This run uses the ASAP7 PDK with modified .lib files. The gates' delay, capacitance and power values were changed, so the results differ from those of the original ASAP7. The other PDK files (.lef, .gds, wire RC) are unchanged.

`src/rtl/adder_pkg.sv`:
```
// rtl/adder_pkg.sv - shared mode constants and slice sizing for the pipelined adder
package adder_pkg;

  localparam logic MODE_ADD = 1'b0;
  localparam logic MODE_SUB = 1'b1;

  function automatic int slice_width(input int width, input int stages);
    return width / stages;
  endfunction

endpackage

```
`src/rtl/adder_slice.sv`:
```
// rtl/adder_slice.sv - combinational ripple of W_S full-adder cells
module adder_slice #(
  parameter int W_S = 4
) (
  input  logic [W_S-1:0] a,
  input  logic [W_S-1:0] b,
  input  logic           cin,
  output logic [W_S-1:0] s,
  output logic           cout,
  output logic           c_msb_in
);

  logic [W_S:0]   c;
  logic [W_S-1:0] p;

  assign c[0] = cin;

  for (genvar i = 0; i < W_S; i++) begin : g_cell
    assign p[i]   = a[i] ^ b[i];
    assign s[i]   = p[i] ^ c[i];
    assign c[i+1] = (a[i] & b[i]) | (p[i] & c[i]);
  end

  assign cout     = c[W_S];
  assign c_msb_in = c[W_S-1];

endmodule

```
`src/rtl/pipelined_adder.sv`:
```
// rtl/pipelined_adder.sv - STAGES-deep carry-pipelined add/subtract with valid/ready
module pipelined_adder
  import adder_pkg::*;
#(
  parameter int WIDTH  = 8,
  parameter int STAGES = 2
) (
  input  logic             clk,
  input  logic             rst_n,
  input  logic             in_valid,
  output logic             in_ready,
  input  logic [WIDTH-1:0] a,
  input  logic [WIDTH-1:0] b,
  input  logic             cin,
  input  logic             sub,
  output logic             out_valid,
  input  logic             out_ready,
  output logic [WIDTH-1:0] sum,
  output logic             cout,
  output logic             ovf
);

  localparam int W_S = slice_width(WIDTH, STAGES);

  if (WIDTH % STAGES != 0) begin : g_bad_width
    $error("pipelined_adder: WIDTH must be a multiple of STAGES");
  end

  logic advance;

  assign advance  = ~out_valid | out_ready;
  assign in_ready = advance;

  // Stage k holds the low (k+1)*W_S sum bits plus the not-yet-added operand bits above them.
  for (genvar k = 0; k < STAGES; k++) begin : g_stage
    localparam int H_IN = WIDTH - k * W_S;
    localparam int LO   = (k + 1) * W_S;

    logic [H_IN-1:0] src_a;
    logic [H_IN-1:0] src_b;
    logic            src_c;
    logic            src_v;
    logic [LO-1:0]   nxt_s;
    logic [W_S-1:0]  slice_s;
    logic            slice_co;
    logic            slice_cm;
    logic            v_q;
    logic            c_q;
    logic [LO-1:0]   s_q;

    if (k == 0) begin : g_head
      assign src_a = a;
      assign src_b = (sub == MODE_SUB) ? ~b : b;
      assign src_c = (sub == MODE_SUB) ? 1'b1 : cin;
      assign src_v = in_valid;
      assign nxt_s = slice_s;
    end else begin : g_body
      assign src_a = g_stage[k-1].g_skew.a_q;
      assign src_b = g_stage[k-1].g_skew.b_q;
      assign src_c = g_stage[k-1].c_q;
      assign src_v = g_stage[k-1].v_q;
      assign nxt_s = {slice_s, g_stage[k-1].s_q};
    end

    adder_slice #(.W_S(W_S)) u_slice (
      .a        (src_a[W_S-1:0]),
      .b        (src_b[W_S-1:0]),
      .cin      (src_c),
      .s        (slice_s),
      .cout     (slice_co),
      .c_msb_in (slice_cm)
    );

    always_ff @(posedge clk or negedge rst_n) begin
      if (!rst_n) begin
        v_q <= 1'b0;
        c_q <= 1'b0;
        s_q <= '0;
      end else if (advance) begin
        v_q <= src_v;
        if (src_v) begin
          c_q <= slice_co;
          s_q <= nxt_s;
        end
      end
    end

    if (k < STAGES - 1) begin : g_skew
      logic [H_IN-W_S-1:0] a_q;
      logic [H_IN-W_S-1:0] b_q;
      logic                unused_cm;

      assign unused_cm = slice_cm;

      always_ff @(posedge clk or negedge rst_n) begin
        if (!rst_n) begin
          a_q <= '0;
          b_q <= '0;
        end else if (advance && src_v) begin
          a_q <= src_a[H_IN-1:W_S];
          b_q <= src_b[H_IN-1:W_S];
        end
      end
    end else begin : g_tail
      logic ovf_q;

      always_ff @(posedge clk or negedge rst_n) begin
        if (!rst_n) begin
          ovf_q <= 1'b0;
        end else if (advance && src_v) begin
          ovf_q <= slice_co ^ slice_cm;
        end
      end
    end
  end

  assign out_valid = g_stage[STAGES-1].v_q;
  assign sum       = g_stage[STAGES-1].s_q;
  assign cout      = g_stage[STAGES-1].c_q;
  assign ovf       = g_stage[STAGES-1].g_tail.ovf_q;

endmodule

```
`config.mk`:
```
export PLATFORM = asap7
export DESIGN_NAME = pipelined_adder
export DESIGN_NICKNAME = d
export VERILOG_FILES = /design/src/rtl/adder_pkg.sv /design/src/rtl/adder_slice.sv /design/src/rtl/pipelined_adder.sv
export SDC_FILE = /design/constraint.sdc
export NUM_CORES = 1
export LEC_CHECK = 0
export BUFFER_PORTS_ARGS = -buffer_cell BUFx4_ASAP7_75t_R
export CORE_UTILIZATION = 49
export CORNER = TC
export CTS_CLUSTER_SIZE = 20
export DETAILED_ROUTE_END_ITERATION = 10
export PLACE_DENSITY = 0.77
export SLEW_MARGIN = 20
export SYNTH_ARGS = -nofsm -noshare
export SYNTH_HDL_FRONTEND = slang
export SYNTH_SLANG_ARGS = --single-unit
export TC_NLDM_LIB_FILES = /design/modified/asap7sc7p5t_AO_RVT_TT_nldm_211120.lib /design/modified/asap7sc7p5t_INVBUF_RVT_TT_nldm_220122.lib /design/modified/asap7sc7p5t_OA_RVT_TT_nldm_211120.lib /design/modified/asap7sc7p5t_SIMPLE_RVT_TT_nldm_211120.lib /design/modified/asap7sc7p5t_SEQ_RVT_TT_nldm_220123.lib
```
`constraint.sdc`:
```
# times in ps, capacitances in fF
create_clock -name clk -period 230 [get_ports clk]
set_input_delay 11.5 -clock clk [delete_from_list [all_inputs] [get_ports clk]]
set_output_delay 11.5 -clock clk [all_outputs]
set_load 3 [all_outputs]
```
`asap7_excerpts/config.mk`:
```
# From asap7/config.mk (excerpt)
# The design's config.mk overrides what is set with ?=.
export DONT_USE_CELLS          = *x1p*_ASAP7* *xp*_ASAP7*
export DONT_USE_CELLS          += SDF* ICG*
export IO_PLACER_H             ?= M4
export IO_PLACER_V             ?= M5
export PLACE_DENSITY ?= 0.60
export MIN_ROUTING_LAYER       ?= M2
export MIN_CLK_ROUTING_LAYER   ?= M4
export MAX_ROUTING_LAYER       ?= M7
```
`asap7_excerpts/tech.lef`:
```
# From asap7/lef/asap7_tech_1x_201209.lef (excerpt)
LAYER M2
  TYPE ROUTING ;
  DIRECTION HORIZONTAL ;
  WIDTH 0.018 ;
  PITCH 0.045 0.036 ;
END M2
LAYER M3
  TYPE ROUTING ;
  DIRECTION VERTICAL ;
  PITCH 0.036 ;
  WIDTH 0.018 ;
END M3
LAYER M4
  TYPE ROUTING ;
  DIRECTION HORIZONTAL ;
  PITCH 0.048 ;
  WIDTH 0.024 ;
END M4
LAYER M5
  TYPE ROUTING ;
  DIRECTION VERTICAL ;
  PITCH 0.048 ;
  WIDTH 0.024 ;
END M5
LAYER M6
  TYPE ROUTING ;
  DIRECTION HORIZONTAL ;
  PITCH 0.064 ;
  WIDTH 0.032 ;
END M6
LAYER M7
  TYPE ROUTING ;
  DIRECTION VERTICAL ;
  PITCH 0.064 ;
  WIDTH 0.032 ;
  TYPE ROUTING ;
  DIRECTION VERTICAL ;
END M7
# From asap7/lef/asap7sc7p5t_28_R_1x_220121a.lef (excerpt)
SITE asap7sc7p5t
  CLASS CORE ;
  SIZE 0.054 BY 0.270 ;
END asap7sc7p5t
```
`asap7_excerpts/setRC.tcl`:
```
# From asap7/setRC.tcl (excerpt)
# kohm/um and fF/um, for estimates until the routed wires are extracted.
set_layer_rc -layer M2 -resistance 4.62311E-02 -capacitance 1.84542E-01
set_layer_rc -layer M3 -resistance 3.63251E-02 -capacitance 1.53955E-01
set_layer_rc -layer M4 -resistance 2.03083E-02 -capacitance 1.89434E-01
set_layer_rc -layer M5 -resistance 1.93005E-02 -capacitance 1.71593E-01
set_layer_rc -layer M6 -resistance 1.18619E-02 -capacitance 1.76146E-01
set_layer_rc -layer M7 -resistance 1.25311E-02 -capacitance 1.47030E-01
set_wire_rc -signal -resistance 3.23151E-02 -capacitance 1.73323E-01
set_wire_rc -clock -resistance 5.13971E-02 -capacitance 1.44549E-01
```
`asap7_excerpts/modified/cells.lib`:
```
/* Modified .lib (not the original ASAP7 values) */
/* An excerpt, not the whole library; the values are the modified ones that the flow read. Cells:
   for some kinds of gate, the type with the most instances after synthesis (run 1). It also covers
   part of the worst setup path after synthesis (run 1). Some of that path's arcs have their delay
   table, with only the index points near the path's slews and loads. Of an arc's conditions, only
   those that set its delay on the path are kept. The other tables are samples, cut to their first
   index points. All files have the units and conditions of the first. Other cells, attributes and
   tables are omitted. */
/* /design/modified/asap7sc7p5t_AO_RVT_TT_nldm_211120.lib (modified) */
library (asap7sc7p5t_AO_RVT_TT_nldm_211120) {
  delay_model : table_lookup;
  capacitive_load_unit (1,ff);
  leakage_power_unit : "1pW";
  time_unit : "1ps";
  voltage_unit : "1V";
  input_threshold_pct_fall : 50;
  input_threshold_pct_rise : 50;
  nom_voltage : 0.7;
  output_threshold_pct_fall : 50;
  output_threshold_pct_rise : 50;
  slew_lower_threshold_pct_fall : 10;
  slew_lower_threshold_pct_rise : 10;
  slew_upper_threshold_pct_fall : 90;
  slew_upper_threshold_pct_rise : 90;
  lu_table_template (delay_template_7x7_x1) {
    variable_1 : input_net_transition;
    variable_2 : total_output_net_capacitance;
  }
  cell (AOI21x1_ASAP7_75t_R) {
    area : 0.11664;
    leakage_power () {
      value : 144.733;
    }
    pin (Y) {
      direction : output;
      function : "(!A1 * !B) + (!A2 * !B)";
      timing () {
        related_pin : "A1";
        timing_sense : negative_unate;
        timing_type : combinational;
        cell_rise (delay_template_7x7_x1) {
          index_1 ("5, 10");
          index_2 ("0.36, 0.72, 1.44");
          values ( \
            "7.89503, 9.3715, 12.2085", \
            "9.10013, 10.5626, 13.4166" \
          );
        }
      }
    }
    pin (A1) {
      direction : input;
      capacitance : 1.39065;
    }
    pin (A2) {
      direction : input;
      capacitance : 1.20411;
    }
    pin (B) {
      direction : input;
      capacitance : 1.41796;
    }
  }
}
/* /design/modified/asap7sc7p5t_INVBUF_RVT_TT_nldm_220122.lib (modified) */
library (asap7sc7p5t_INVBUF_RVT_TT_nldm_211120) {
  lu_table_template (delay_template_7x7_x1) {
    variable_1 : input_net_transition;
    variable_2 : total_output_net_capacitance;
  }
  cell (BUFx3_ASAP7_75t_R) {
    area : 0.08748;
    leakage_power () {
      value : 270.12;
    }
    pin (Y) {
      direction : output;
      function : "A";
      timing () {
        related_pin : "A";
        timing_sense : positive_unate;
        timing_type : combinational;
        cell_rise (delay_template_7x7_x1) {
          index_1 ("5, 10");
          index_2 ("1.44, 2.88, 5.76");
          values ( \
            "8.89482, 10.2909, 12.7393", \
            "9.92264, 11.3118, 13.7586" \
          );
        }
      }
    }
    pin (A) {
      direction : input;
      capacitance : 0.843651;
    }
  }
  cell (INVx1_ASAP7_75t_R) {
    area : 0.04374;
    leakage_power () {
      value : 87.9931;
    }
    pin (Y) {
      direction : output;
      function : "!A";
      timing () {
        related_pin : "A";
        timing_sense : negative_unate;
        timing_type : combinational;
        cell_fall (delay_template_7x7_x1) {
          index_1 ("10, 20, 40, 80");
          index_2 ("0.72, 1.44, 2.88");
          values ( \
            "5.8619, 7.7213, 11.276", \
            "7.68064, 10.1645, 13.9853", \
            "10.0844, 13.5452, 18.6832", \
            "13.1917, 18.0256, 25.2294" \
          );
        }
      }
    }
    pin (A) {
      direction : input;
      capacitance : 0.923693;
    }
  }
}
/* /design/modified/asap7sc7p5t_OA_RVT_TT_nldm_211120.lib (modified) */
library (asap7sc7p5t_OA_RVT_TT_nldm_211120) {
  lu_table_template (delay_template_7x7_x1) {
    variable_1 : input_net_transition;
    variable_2 : total_output_net_capacitance;
  }
  power_lut_template (power_template_7x7_x1) {
    variable_1 : input_transition_time;
    variable_2 : total_output_net_capacitance;
  }
  cell (OA21x2_ASAP7_75t_R) {
    area : 0.10206;
    leakage_power () {
      value : 286.293;
    }
    pin (Y) {
      direction : output;
      function : "(A1 * B) + (A2 * B)";
      timing () {
        related_pin : "B";
        timing_sense : positive_unate;
        timing_type : combinational;
        when : "(A1 * !A2)";
        cell_fall (delay_template_7x7_x1) {
          index_1 ("10, 20, 40");
          index_2 ("1.44, 2.88, 5.76");
          values ( \
            "13.4713, 15.6204, 19.3303", \
            "16.0614, 18.2105, 21.9349", \
            "20.444, 22.6749, 26.4653" \
          );
        }
      }
      internal_power () {
        related_pin : "B";
        when : "(!A1 * A2)";
        rise_power (power_template_7x7_x1) {
          index_1 ("5, 10");
          index_2 ("1.44, 2.88, 5.76");
          values ( \
            "0.133873, 0.140342, 0.146906", \
            "0.131019, 0.137293, 0.144025" \
          );
        }
      }
    }
    pin (A1) {
      direction : input;
      capacitance : 0.732183;
    }
    pin (A2) {
      direction : input;
      capacitance : 0.772056;
    }
    pin (B) {
      direction : input;
      capacitance : 0.755903;
    }
  }
}
/* /design/modified/asap7sc7p5t_SIMPLE_RVT_TT_nldm_211120.lib (modified) */
library (asap7sc7p5t_SIMPLE_RVT_TT_nldm_211120) {
  lu_table_template (delay_template_7x7_x1) {
    variable_1 : input_net_transition;
    variable_2 : total_output_net_capacitance;
  }
  power_lut_template (power_template_7x7_x1) {
    variable_1 : input_transition_time;
    variable_2 : total_output_net_capacitance;
  }
  cell (AND2x2_ASAP7_75t_R) {
    area : 0.08748;
    leakage_power () {
      value : 260.628;
    }
    pin (Y) {
      direction : output;
      function : "(A * B)";
      timing () {
        related_pin : "A";
        timing_sense : positive_unate;
        timing_type : combinational;
        cell_rise (delay_template_7x7_x1) {
          index_1 ("5, 10, 20");
          index_2 ("1.44, 2.88, 5.76");
          values ( \
            "19.033, 22.5426, 28.6403", \
            "20.2194, 23.7184, 29.8396", \
            "22.4805, 25.9736, 32.0792" \
          );
        }
      }
    }
    pin (A) {
      direction : input;
      capacitance : 0.473659;
    }
    pin (B) {
      direction : input;
      capacitance : 0.515796;
    }
  }
  cell (FAx1_ASAP7_75t_R) {
    area : 0.20412;
    leakage_power () {
      value : 345.868;
    }
    pin (CON) {
      direction : output;
      function : "(!A * !B) + (!A * !CI) + (!B * !CI)";
      timing () {
        related_pin : "B";
        timing_sense : negative_unate;
        timing_type : combinational;
        when : "(!A * CI)";
        cell_rise (delay_template_7x7_x1) {
          index_1 ("10, 20, 40");
          index_2 ("0.72, 1.44");
          values ( \
            "14.5413, 18.3905", \
            "16.613, 20.4984", \
            "20.722, 24.6767" \
          );
        }
      }
      internal_power () {
        related_pin : "CI";
        when : "(!A * B)";
        rise_power (power_template_7x7_x1) {
          index_1 ("5, 10, 20");
          index_2 ("0.72, 1.44, 2.88");
          values ( \
            "0.160101, 0.160723, 0.161312", \
            "0.158968, 0.159516, 0.16024", \
            "0.155513, 0.157173, 0.158199" \
          );
        }
      }
    }
    pin (SN) {
      direction : output;
      function : "(A * B * !CI) + (A * !B * CI) + (!A * B * CI) + (!A * !B * !CI)";
    }
    pin (A) {
      direction : input;
      capacitance : 1.75388;
    }
    pin (B) {
      direction : input;
      capacitance : 1.91684;
    }
    pin (CI) {
      direction : input;
      capacitance : 1.43468;
    }
  }
  cell (NAND2x1_ASAP7_75t_R) {
    area : 0.08748;
    leakage_power () {
      value : 105.833;
    }
    pin (Y) {
      direction : output;
      function : "(!A) + (!B)";
      timing () {
        related_pin : "A";
        timing_sense : negative_unate;
        timing_type : combinational;
        cell_rise (delay_template_7x7_x1) {
          index_1 ("5, 10");
          index_2 ("0.72, 1.44");
          values ( \
            "6.12249, 7.87137", \
            "7.13457, 8.94086" \
          );
        }
      }
    }
    pin (A) {
      direction : input;
      capacitance : 1.109;
    }
    pin (B) {
      direction : input;
      capacitance : 1.10917;
    }
  }
  cell (NOR2x2_ASAP7_75t_R) {
    area : 0.1458;
    leakage_power () {
      value : 244.548;
    }
    pin (Y) {
      direction : output;
      function : "(!A * !B)";
      timing () {
        related_pin : "A";
        timing_sense : negative_unate;
        timing_type : combinational;
        cell_rise (delay_template_7x7_x1) {
          index_1 ("5, 10, 20");
          index_2 ("1.44, 2.88, 5.76");
          values ( \
            "6.50306, 8.49756, 12.4217", \
            "7.54301, 9.55043, 13.4941", \
            "9.18342, 11.4256, 15.3991" \
          );
        }
      }
    }
    pin (A) {
      direction : input;
      capacitance : 1.96941;
    }
    pin (B) {
      direction : input;
      capacitance : 2.09185;
    }
  }
  cell (OR2x2_ASAP7_75t_R) {
    area : 0.08748;
    leakage_power () {
      value : 166.706;
    }
    pin (Y) {
      direction : output;
      function : "(A) + (B)";
    }
    pin (A) {
      direction : input;
      capacitance : 0.557389;
    }
    pin (B) {
      direction : input;
      capacitance : 0.57284;
    }
  }
  cell (OR3x1_ASAP7_75t_R) {
    area : 0.08748;
    pin (Y) {
      direction : output;
      function : "(A) + (B) + (C)";
      timing () {
        related_pin : "C";
        timing_sense : positive_unate;
        timing_type : combinational;
        cell_fall (delay_template_7x7_x1) {
          index_1 ("5, 10");
          index_2 ("0.72, 1.44");
          values ( \
            "23.2073, 26.1746", \
            "24.1314, 27.1168" \
          );
        }
      }
    }
    pin (A) {
      direction : input;
      capacitance : 0.65066;
    }
    pin (B) {
      direction : input;
      capacitance : 0.608368;
    }
    pin (C) {
      direction : input;
      capacitance : 0.608683;
    }
  }
  cell (TIEHIx1_ASAP7_75t_R) {
    area : 0.04374;
    leakage_power () {
      value : 1.34155;
    }
    pin (H) {
      direction : output;
      function : "1";
    }
  }
  cell (XNOR2x2_ASAP7_75t_R) {
    area : 0.16038;
    leakage_power () {
      value : 281.479;
    }
    pin (Y) {
      direction : output;
      function : "(A * B) + (!A * !B)";
    }
    pin (A) {
      direction : input;
      capacitance : 1.13801;
    }
    pin (B) {
      direction : input;
      capacitance : 1.10021;
    }
  }
  cell (XOR2x2_ASAP7_75t_R) {
    area : 0.16038;
    pin (Y) {
      direction : output;
      function : "(A * !B) + (!A * B)";
      timing () {
        related_pin : "A";
        timing_sense : negative_unate;
        timing_type : combinational;
        when : "B";
        cell_fall (delay_template_7x7_x1) {
          index_1 ("20, 40");
          index_2 ("1.44, 2.88, 5.76");
          values ( \
            "25.3126, 27.7965, 32.083", \
            "28.59, 31.0677, 35.3834" \
          );
        }
      }
    }
    pin (A) {
      direction : input;
      capacitance : 1.07738;
    }
    pin (B) {
      direction : input;
      capacitance : 1.13728;
    }
  }
}
/* /design/modified/asap7sc7p5t_SEQ_RVT_TT_nldm_220123.lib (modified) */
library (asap7sc7p5t_SEQ_RVT_TT_nldm_220123) {
  lu_table_template (delay_template_7x7) {
    variable_1 : input_net_transition;
    variable_2 : total_output_net_capacitance;
  }
  power_lut_template (passive_power_template_7x1) {
    variable_1 : input_transition_time;
  }
  cell (DFFASRHQNx1_ASAP7_75t_R) {
    area : 0.37908;
    leakage_power () {
      value : 320.296;
    }
    pin (QN) {
      direction : output;
      function : "IQN";
      timing () {
        related_pin : "CLK";
        timing_sense : non_unate;
        timing_type : rising_edge;
        cell_rise (delay_template_7x7) {
          index_1 ("5, 10");
          index_2 ("0.72, 1.44");
          values ( \
            "35.9002, 39.5308", \
            "37.1075, 40.7369" \
          );
        }
      }
    }
    pin (CLK) {
      direction : input;
      capacitance : 0.476786;
      internal_power () {
        when : "(!D * !RESETN * !SETN * !QN)";
        rise_power (passive_power_template_7x1) {
          index_1 ("5, 10");
          values ( \
            "0.218951, 0.216569" \
          );
        }
      }
    }
    pin (D) {
      direction : input;
      capacitance : 0.578529;
    }
    pin (RESETN) {
      direction : input;
      capacitance : 0.761984;
    }
    pin (SETN) {
      direction : input;
      capacitance : 1.11183;
    }
    ff (IQN,IQNN) {
      clear : "!SETN";
      clocked_on : "CLK";
      next_state : "!D";
      preset : "!RESETN";
    }
  }
}
```
# results with the modified .lib
# The excerpt's cells in the synthesized netlist (run 1)
# synth_cell_usage
cell	count	area_um2
INVx1	28	1.225
DFFASRHQNx1	25	9.477
OA21x2	15	1.531
AOI21x1	12	1.400
FAx1	8	1.633
AND2x2	8	0.700
XNOR2x2	5	0.802
XOR2x2	4	0.642
NAND2x1	4	0.350
NOR2x2	2	0.292
BUFx3	2	0.175
OR2x2	2	0.175
OR3x1	1	0.087
TIEHIx1	1	0.044
other types (5)	11	1.035
total	128	19.566

# Worst setup path after synthesis (run 1), arc by arc
# Ideal clock, no wire load.
# synth_launch
path_kind	register -> register
launch_clock_arrival_ps	0.0
# synth_path_arcs
cell	arc	edge_in_out	in_slew_ps	output_load_fF	arc_delay_ps	t_out_ps
DFFASRHQNx1	CLK->QN	rise->rise	0.0	0.92	35.7	35.7
INVx1	A->Y	rise->fall	14.8	2.60	11.9	47.6
FAx1	B->CON	fall->rise	15.5	0.92	16.8	64.4
INVx1	A->Y	rise->fall	24.9	1.43	11.0	75.3
FAx1	CI->CON	fall->rise	11.9	0.92	14.7	90.0
INVx1	A->Y	rise->fall	24.8	1.43	11.0	101.0
FAx1	CI->CON	fall->rise	11.9	2.06	20.7	121.7
INVx1	A->Y	rise->fall	36.7	1.43	13.0	134.7
FAx1	CI->CON	fall->rise	14.1	2.36	22.7	157.4
XOR2x2	A->Y	rise->fall	39.8	0.61	27.1	184.5
OR3x1	C->Y	fall->fall	7.7	0.75	23.8	208.3
OA21x2	B->Y	fall->fall	10.1	0.58	12.2	220.5
# synth_path_end
arrival_time_ps	220.5
required_time_ps	224.6
slack_ps	4.0

# results with the modified .lib
==> reports/qor.yml, run 1 <==
status: "finished, violations left"
violations: "negative setup slack"
rsz0062_at_grt: "yes"
worstSetupPathType: "flip-flop to flip-flop"
yosys.area.top_type: "DFFASRHQNx1"
critPathMaxFanout: 2
yosys.area_share.simple_pct: 8.64
diodes: 0
min_path_type: "input pin to asynchronous set/reset pin"
synth_top_area_share_pct: 48.4
grt_pass1_vias: 1180
hpwl_um: 239
num_vias: 1203
start_kind: "flip-flop"
slowest_stage: "DFFASRHQNx1"
finalMaxSlewViolations: 0
cp.arrival_ps: 257
worst_pin_slew_ps: 80.5
synth-xor-area-share_pct: 7.38
area_growth_pct: 30.9
maxCapViolCount: 0
async_reset_ff_share_pct: 100
die_area_um2: 69.2
grt_use_total_pct: 5.87
gp_congestion: 0.480
via_per_inst: 5.12
period_share_pct: 100
reg2reg_to: "ovf$_DFFE_PN0P_"
rrSetupSlack_ps: -0.01
post-synth-top-count-cell: "INVx1"
h-tree-depth: 1
grt_pass1_wl_um: 510
finalSetupViolCount: 1
netlist_area_um2: 19.6
synth_compound_area_share_pct: 19.1
clock-sinks: 25
initial_utilization_pct: 50.3
cts_buffer_depth: 2
yosysUniqueCellTypes: 19
fp.dieH_um: 8.32
regArea_um2: 9.48
clk_pin_slew_ps: 24
globalRouteOverflowTotal: 0
grt_max_degree: 26
post-route-util_pct: 65.9
synth.yosys.seq_area_share_pct: 48.4
drt_iter0_drc: 4
power.density_nw_per_um2: 17000
fin_skew_ps: 3.19
wl_per_cell_um: 1.22
synth_comb_area_leader: "compound AO/OA/AOI/OAI gates"
multi_input_area_um2: 8.50
crit_chain: "INVx1 > FAx1 > INVx1 > FAx1 > INVx1 > FAx1 > INVx1 > FAx1 > XOR2x2 > OR3x1 > OA21x2"
netlist_instances: 128
synth_fa_ha_area_share_pct: 8.35
clock_latency_ps: 29
root_buffer: "BUFx2"
slew_headroom_pct: 74.8
placedCellCount: 229
peakVddDrop_mv: 5.56
max_freq_mhz: 4350
endpoint_kind: "flip-flop"
final_cells: 235
numCtsBuffers: 3
syn_area_per_cell_um2: 0.153
required_ps: 257
num_rows: 23
ys_top_cells_by_area: "DFFASRHQNx1 (48%), FAx1 (8.3%), OA21x2 (7.8%)"
drc: 0
pin_count: 34
p_leak_nw: 21.5
cts_tree: "done"
synth_common_cells: "INVx1 (28), DFFASRHQNx1 (25), OA21x2 (15)"
synthFlopType: "DFFASRHQNx1"
drive_gt1_share_pct: 43.4
period_minus_slack_ps: 230
ff2ff_path_depth: 11
fp.coreArea_um2: 38.9
layout.nets: 220
drt-total-wl_um: 286
fill_cells: 201
port_buffers: 33
firstDrtPassIters: 2
place_ws_ps: 1.43
ant_nets: 0
cpPeakStageDelay_ps: 41
ys_ff_latch: 25
setup_ws_ps: -0.0140
cts_resized: 0
worst_r2r_startpoint: "g_stage[0].g_skew.a_q[0]$_DFFE_PN0P_"
die_w_um: 8.32
hold_violations: 0
synth_warnings: 1
## kinds of logic (layout without fill, tap and decap cells)
group                    count (synthesis)  after routing
XOR/XNOR                                 9              9
adder cells (fa/ha/maj)                  8              8
other                                    1             25
flip-flops                              25             25
AND/OR/NAND/NOR                         18             18
AO/OA/AOI/OAI                           35             35
buffers and inverters                   32             69
## layout by cell type (no fill, tap or decap)
master | Yosys | layout
INVx1 | 28 | 28
OA21x2 | 15 | 15
AOI21x1 | 12 | 12
BUFx4 | 0 | 33
FAx1 | 8 | 8
XNOR2x2 | 5 | 5
OR2x2 | 2 | 2
XOR2x2 | 4 | 4
NAND2x1 | 4 | 4
BUFx2 | 2 | 6
DFFASRHQNx1 | 25 | 25
AO21x1 | 2 | 2
OAI21x1 | 1 | 1
TIEHIx1 | 1 | 25
NOR2x2 | 2 | 2
NOR2x1 | 1 | 1
OR3x1 | 1 | 1
BUFx3 | 2 | 2
AO21x2 | 5 | 5
AND2x2 | 8 | 8
## power by group
group          switching (mW)  internal, mW  leakage, nW
logic                   0.116        0.0946         16.0
registers              0.0305         0.141         5.11
clock network          0.0376        0.0151        0.360
total                   0.184         0.251         21.5
## per-layer routing
metal  vias up  GRT usage (%)  wire length (µm)
M1         467              -                 -
M2         655           12.1                99
M3          68           11.7               143
M4          13           2.32                31
M5           0           2.82                12
M6           0              0                 0
M7           -              0                 0
## stage by stage
| step | hold WS [ps] | cell area [µm²] | power [mW] | TNS (ps) |
|---|---|---|---|---|
| 2_1_floorplan | -3.31 | 20.6 | 0.323 | 0 |
| 5_1_grt | 7.74 | 25.6 | 0.453 | -7.78 |
| 6_report | 6.36 | 25.6 | 0.435 | -0.0140 |
| 3_3_place_gp | 17.1 | 25.2 | 0.385 | 0 |
| 4_1_cts | 8.56 | 25.6 | 0.439 | 0 |
| 3_5_place_dp | 17.2 | 25.2 | 0.387 | 0 |
## timing repair
item / CTS / global route
setup endpoints to repair: 0 / 1
setup buffers: 0 / 0
hold endpoints to repair: 25 / 0
hold buffers: 2 / 0
## sequential cells by signal (all words and copies together), names as in the netlist
signal,count
cout,1
g_stage.c_q,1
g_stage.g_skew.a_q,4
g_stage.g_skew.b_q,4
g_stage.s_q,4
g_stage.v_q,1
out_valid,1
ovf,1
sum,8
## critical path, delay by kind of cell (launching register included)
kind	cells	cell delay (ps)
AO/OA/AOI/OAI	1	13
buffers and inverters	4	48
adder cells (fa/ha/maj)	4	75
flip-flops	1	41
XOR/XNOR	1	26
AND/OR/NAND/NOR	1	24
## worst max path at each step
stage,startpoint,endpoint,slack (ps),cells past startpoint
2_1_floorplan,g_stage[0].g_skew.a_q[0]$_DFFE_PN0P_,ovf$_DFFE_PN0P_,4,11
3_3_place_gp,g_stage[0].g_skew.a_q[0]$_DFFE_PN0P_,ovf$_DFFE_PN0P_,6,11
3_5_place_dp,g_stage[0].g_skew.a_q[0]$_DFFE_PN0P_,ovf$_DFFE_PN0P_,1,11
4_1_cts,g_stage[0].g_skew.a_q[0]$_DFFE_PN0P_,ovf$_DFFE_PN0P_,0.6,11
5_1_grt,g_stage[0].g_skew.a_q[0]$_DFFE_PN0P_,ovf$_DFFE_PN0P_,-8,11
6_report,g_stage[0].g_skew.a_q[0]$_DFFE_PN0P_,ovf$_DFFE_PN0P_,-0.01,11
## final cells by class
| type | count | share of cell area [%] |
|---|---|---|
| flip-flops and latches | 25 | 37.0 |
| multi-input cells | 70 | 33.2 |
| repair buffers | 37 | 14.4 |
| well taps | 46 | 5.24 |
| inverters | 28 | 4.78 |
| tie cells | 25 | 4.27 |
| clock buffers | 4 | 1.14 |
(Power assumes the default switching activity.)
==> inputs of run 2 (changes only) <==
--- a/config.mk
+++ b/config.mk
@@ -6,11 +6,11 @@
 export NUM_CORES = 1
 export LEC_CHECK = 0
 export BUFFER_PORTS_ARGS = -buffer_cell BUFx4_ASAP7_75t_R
-export CORE_UTILIZATION = 49
+export CORE_UTILIZATION = 54
 export CORNER = TC
 export CTS_CLUSTER_SIZE = 20
 export DETAILED_ROUTE_END_ITERATION = 10
-export PLACE_DENSITY = 0.77
+export PLACE_DENSITY = 0.8
 export SLEW_MARGIN = 20
 export SYNTH_ARGS = -nofsm -noshare
 export SYNTH_HDL_FRONTEND = slang
==> constraint.sdc (replaced) <==
# times in ps, capacitances in fF
create_clock -name clk -period 245 [get_ports clk]
set_input_delay 12.25 -clock clk [delete_from_list [all_inputs] [get_ports clk]]
set_output_delay 12.25 -clock clk [all_outputs]
set_load 3 [all_outputs]
# results with the modified .lib
==> run 2 against run 1 <==
The flow now finishes without violations. Clock skew decreased by 0.21 ps. Global-route usage grew 0.35 points. Wire length rose by 3.1%. Clock power fell by 4.9%. Worst hold slack better by 1.9 ps. First-iteration DRC count rose to 8.5 times the previous value. Sequential cell count unchanged. Register-to-register slack better by 9.9 ps. Critical path type unchanged. Largest cell class unchanged. Largest power group unchanged.
==> reports/qor.yml, run 2 (synthesis results as in run 1) <==
grt_use_total_pct: 6.22
finalMaxSlewViolations: 0
dpl_cell_area_um2: 24.9
peakVddDrop_mv: 4.52
root_buffer: "BUFx2"
numCtsBuffers: 3
grt_max_degree: 26
m3_length_um: 146
required_ps: 270
clock_latency_ps: 29
drc: 0
cp.arrival_ps: 260
place_ws_ps: 10.9
max_freq_mhz: 4250
fp.dieH_um: 8.02
via_per_inst: 5.20
initial_utilization_pct: 58.1
period_share_pct: 96.0
wl_m2_um: 106
final.setup.tns_ps: 0
firstDrtPassIters: 2
start_kind: "flip-flop"
largest_reg_flops: 8
mostFrequentLayoutCell: "BUFx4"
num_rows: 21
final_cells: 230
clock-sinks: 25
gp_congestion: 0.479
worst_pin_slew_ps: 80.6
num_vias: 1197
fp.coreArea_um2: 33.7
globalRouteOverflowTotal: 0
hpwl_um: 246
h-tree-depth: 1
pin_count: 34
finish.instance_area_um2: 25.4
power.density_nw_per_um2: 16000
rsz0062_at_grt: "no"
finalSetupViolCount: 0
setup_ws_ps: 9.88
die_w_um: 8.02
layout.nets: 219
ant_nets: 0
area_growth_pct: 29.9
cts_buffer_depth: 2
wl_per_cell_um: 1.28
diodes: 0
critPathMaxFanout: 2
cts_tree: "done"
worstSetupPathType: "flip-flop to flip-flop"
grt_pass1_vias: 1178
fill_cells: 182
port_buffers: 33
cts_resized: 0
grt_pass1_wl_um: 524
placedCellCount: 223
clk_pin_slew_ps: 24
period_minus_slack_ps: 235
die_area_um2: 64.3
drt-total-wl_um: 295
maxCapViolCount: 0
hold_violations: 0
p_leak_nw: 21.3
status: "completed"
drive_gt1_share_pct: 43.1
m4_length_um: 31
min_path_type: "input pin to asynchronous set/reset pin"
endpoint_kind: "flip-flop"
drt_iter0_drc: 34
fin_skew_ps: 2.98
slew_headroom_pct: 74.8
final_cell_mix: "BUFx4 (33), INVx1 (28), DFFASRHQNx1 (25), TIEHIx1 (25), OA21x2 (15)"
[run 2: cell count changes in the layout (fill, tap and decap cells not counted)]
cell	before	now
BUFx3	2	1
[run 2: where the power goes]
part | internal (mW) | total, mW | leakage, nW | switching, mW
registers | 0.133 | 0.161 | 5.11 | 0.0285
clock network | 0.0142 | 0.0501 | 0.360 | 0.0359
logic | 0.0872 | 0.196 | 15.8 | 0.109
total | 0.234 | 0.408 | 21.3 | 0.174
[run 2: worst max-delay path, cell delays in order, from the launching register on]
cell,delay (ps)
DFFASRHQNx1,41
INVx1,13
FAx1,18
INVx1,11
FAx1,15
INVx1,11
FAx1,21
INVx1,14
FAx1,21
XOR2x2,26
OR3x1,25
OA21x2,13
[run 2: layer usage]
layer / track usage (%) / share of wire, % / vias up
M1: - / - / 465
M2: 13.4 / 36 / 657
M3: 12.4 / 49 / 67
M4: 2.14 / 11 / 8
M5: 2.76 / 3.7 / 0
M6: 0 / 0 / 0
M7: 0 / 0 / -
[run 2: worst paths after layout]
check	from	end	slack, ps	depth (start not counted)
max in group asynchronous	rst_n	sum[1]$_DFFE_PN0P_	218	3
hold reg to reg	g_stage[0].s_q[3]$_DFFE_PN0P_	sum[3]$_DFFE_PN0P_	45	1
setup reg to reg	g_stage[0].g_skew.a_q[0]$_DFFE_PN0P_	ovf$_DFFE_PN0P_	10	11
setup / recovery	g_stage[0].g_skew.a_q[0]$_DFFE_PN0P_	ovf$_DFFE_PN0P_	10	11
hold / removal	rst_n	g_stage[0].g_skew.b_q[3]$_DFFE_PN0P_	8	3
min in group clk	in_valid	g_stage[0].s_q[2]$_DFFE_PN0P_	10	3
[run 2: what timing repair did]
action / 4_1_cts / 5_1_grt
hold endpoints to repair: 25 / 0
hold buffers: 2 / 0
endpoints found under the setup margin: 0 / 1
setup buffers: 0 / 1
[run 2: per-stage QoR]
step	hold WS, ps	power [mW]	utilization [%]
2_1_floorplan	-2.56	0.303	-
3_3_place_gp	17.6	0.357	73.9
3_5_place_dp	17.8	0.360	73.9
4_1_cts	9.26	0.409	75.2
5_1_grt	9.28	0.424	75.5
6_report	8.30	0.408	75.5
[run 2: layout make-up]
type / instances / area [µm²] / area share, %
multi-input combinational: 70 / 8.50 / 33.4
tie: 25 / 1.09 / 4.30
sequential: 25 / 9.48 / 37.3
tap: 42 / 1.22 / 4.82
timing repair buffer: 36 / 3.60 / 14.2
inverter: 28 / 1.22 / 4.82
clock buffer: 4 / 0.292 / 1.15
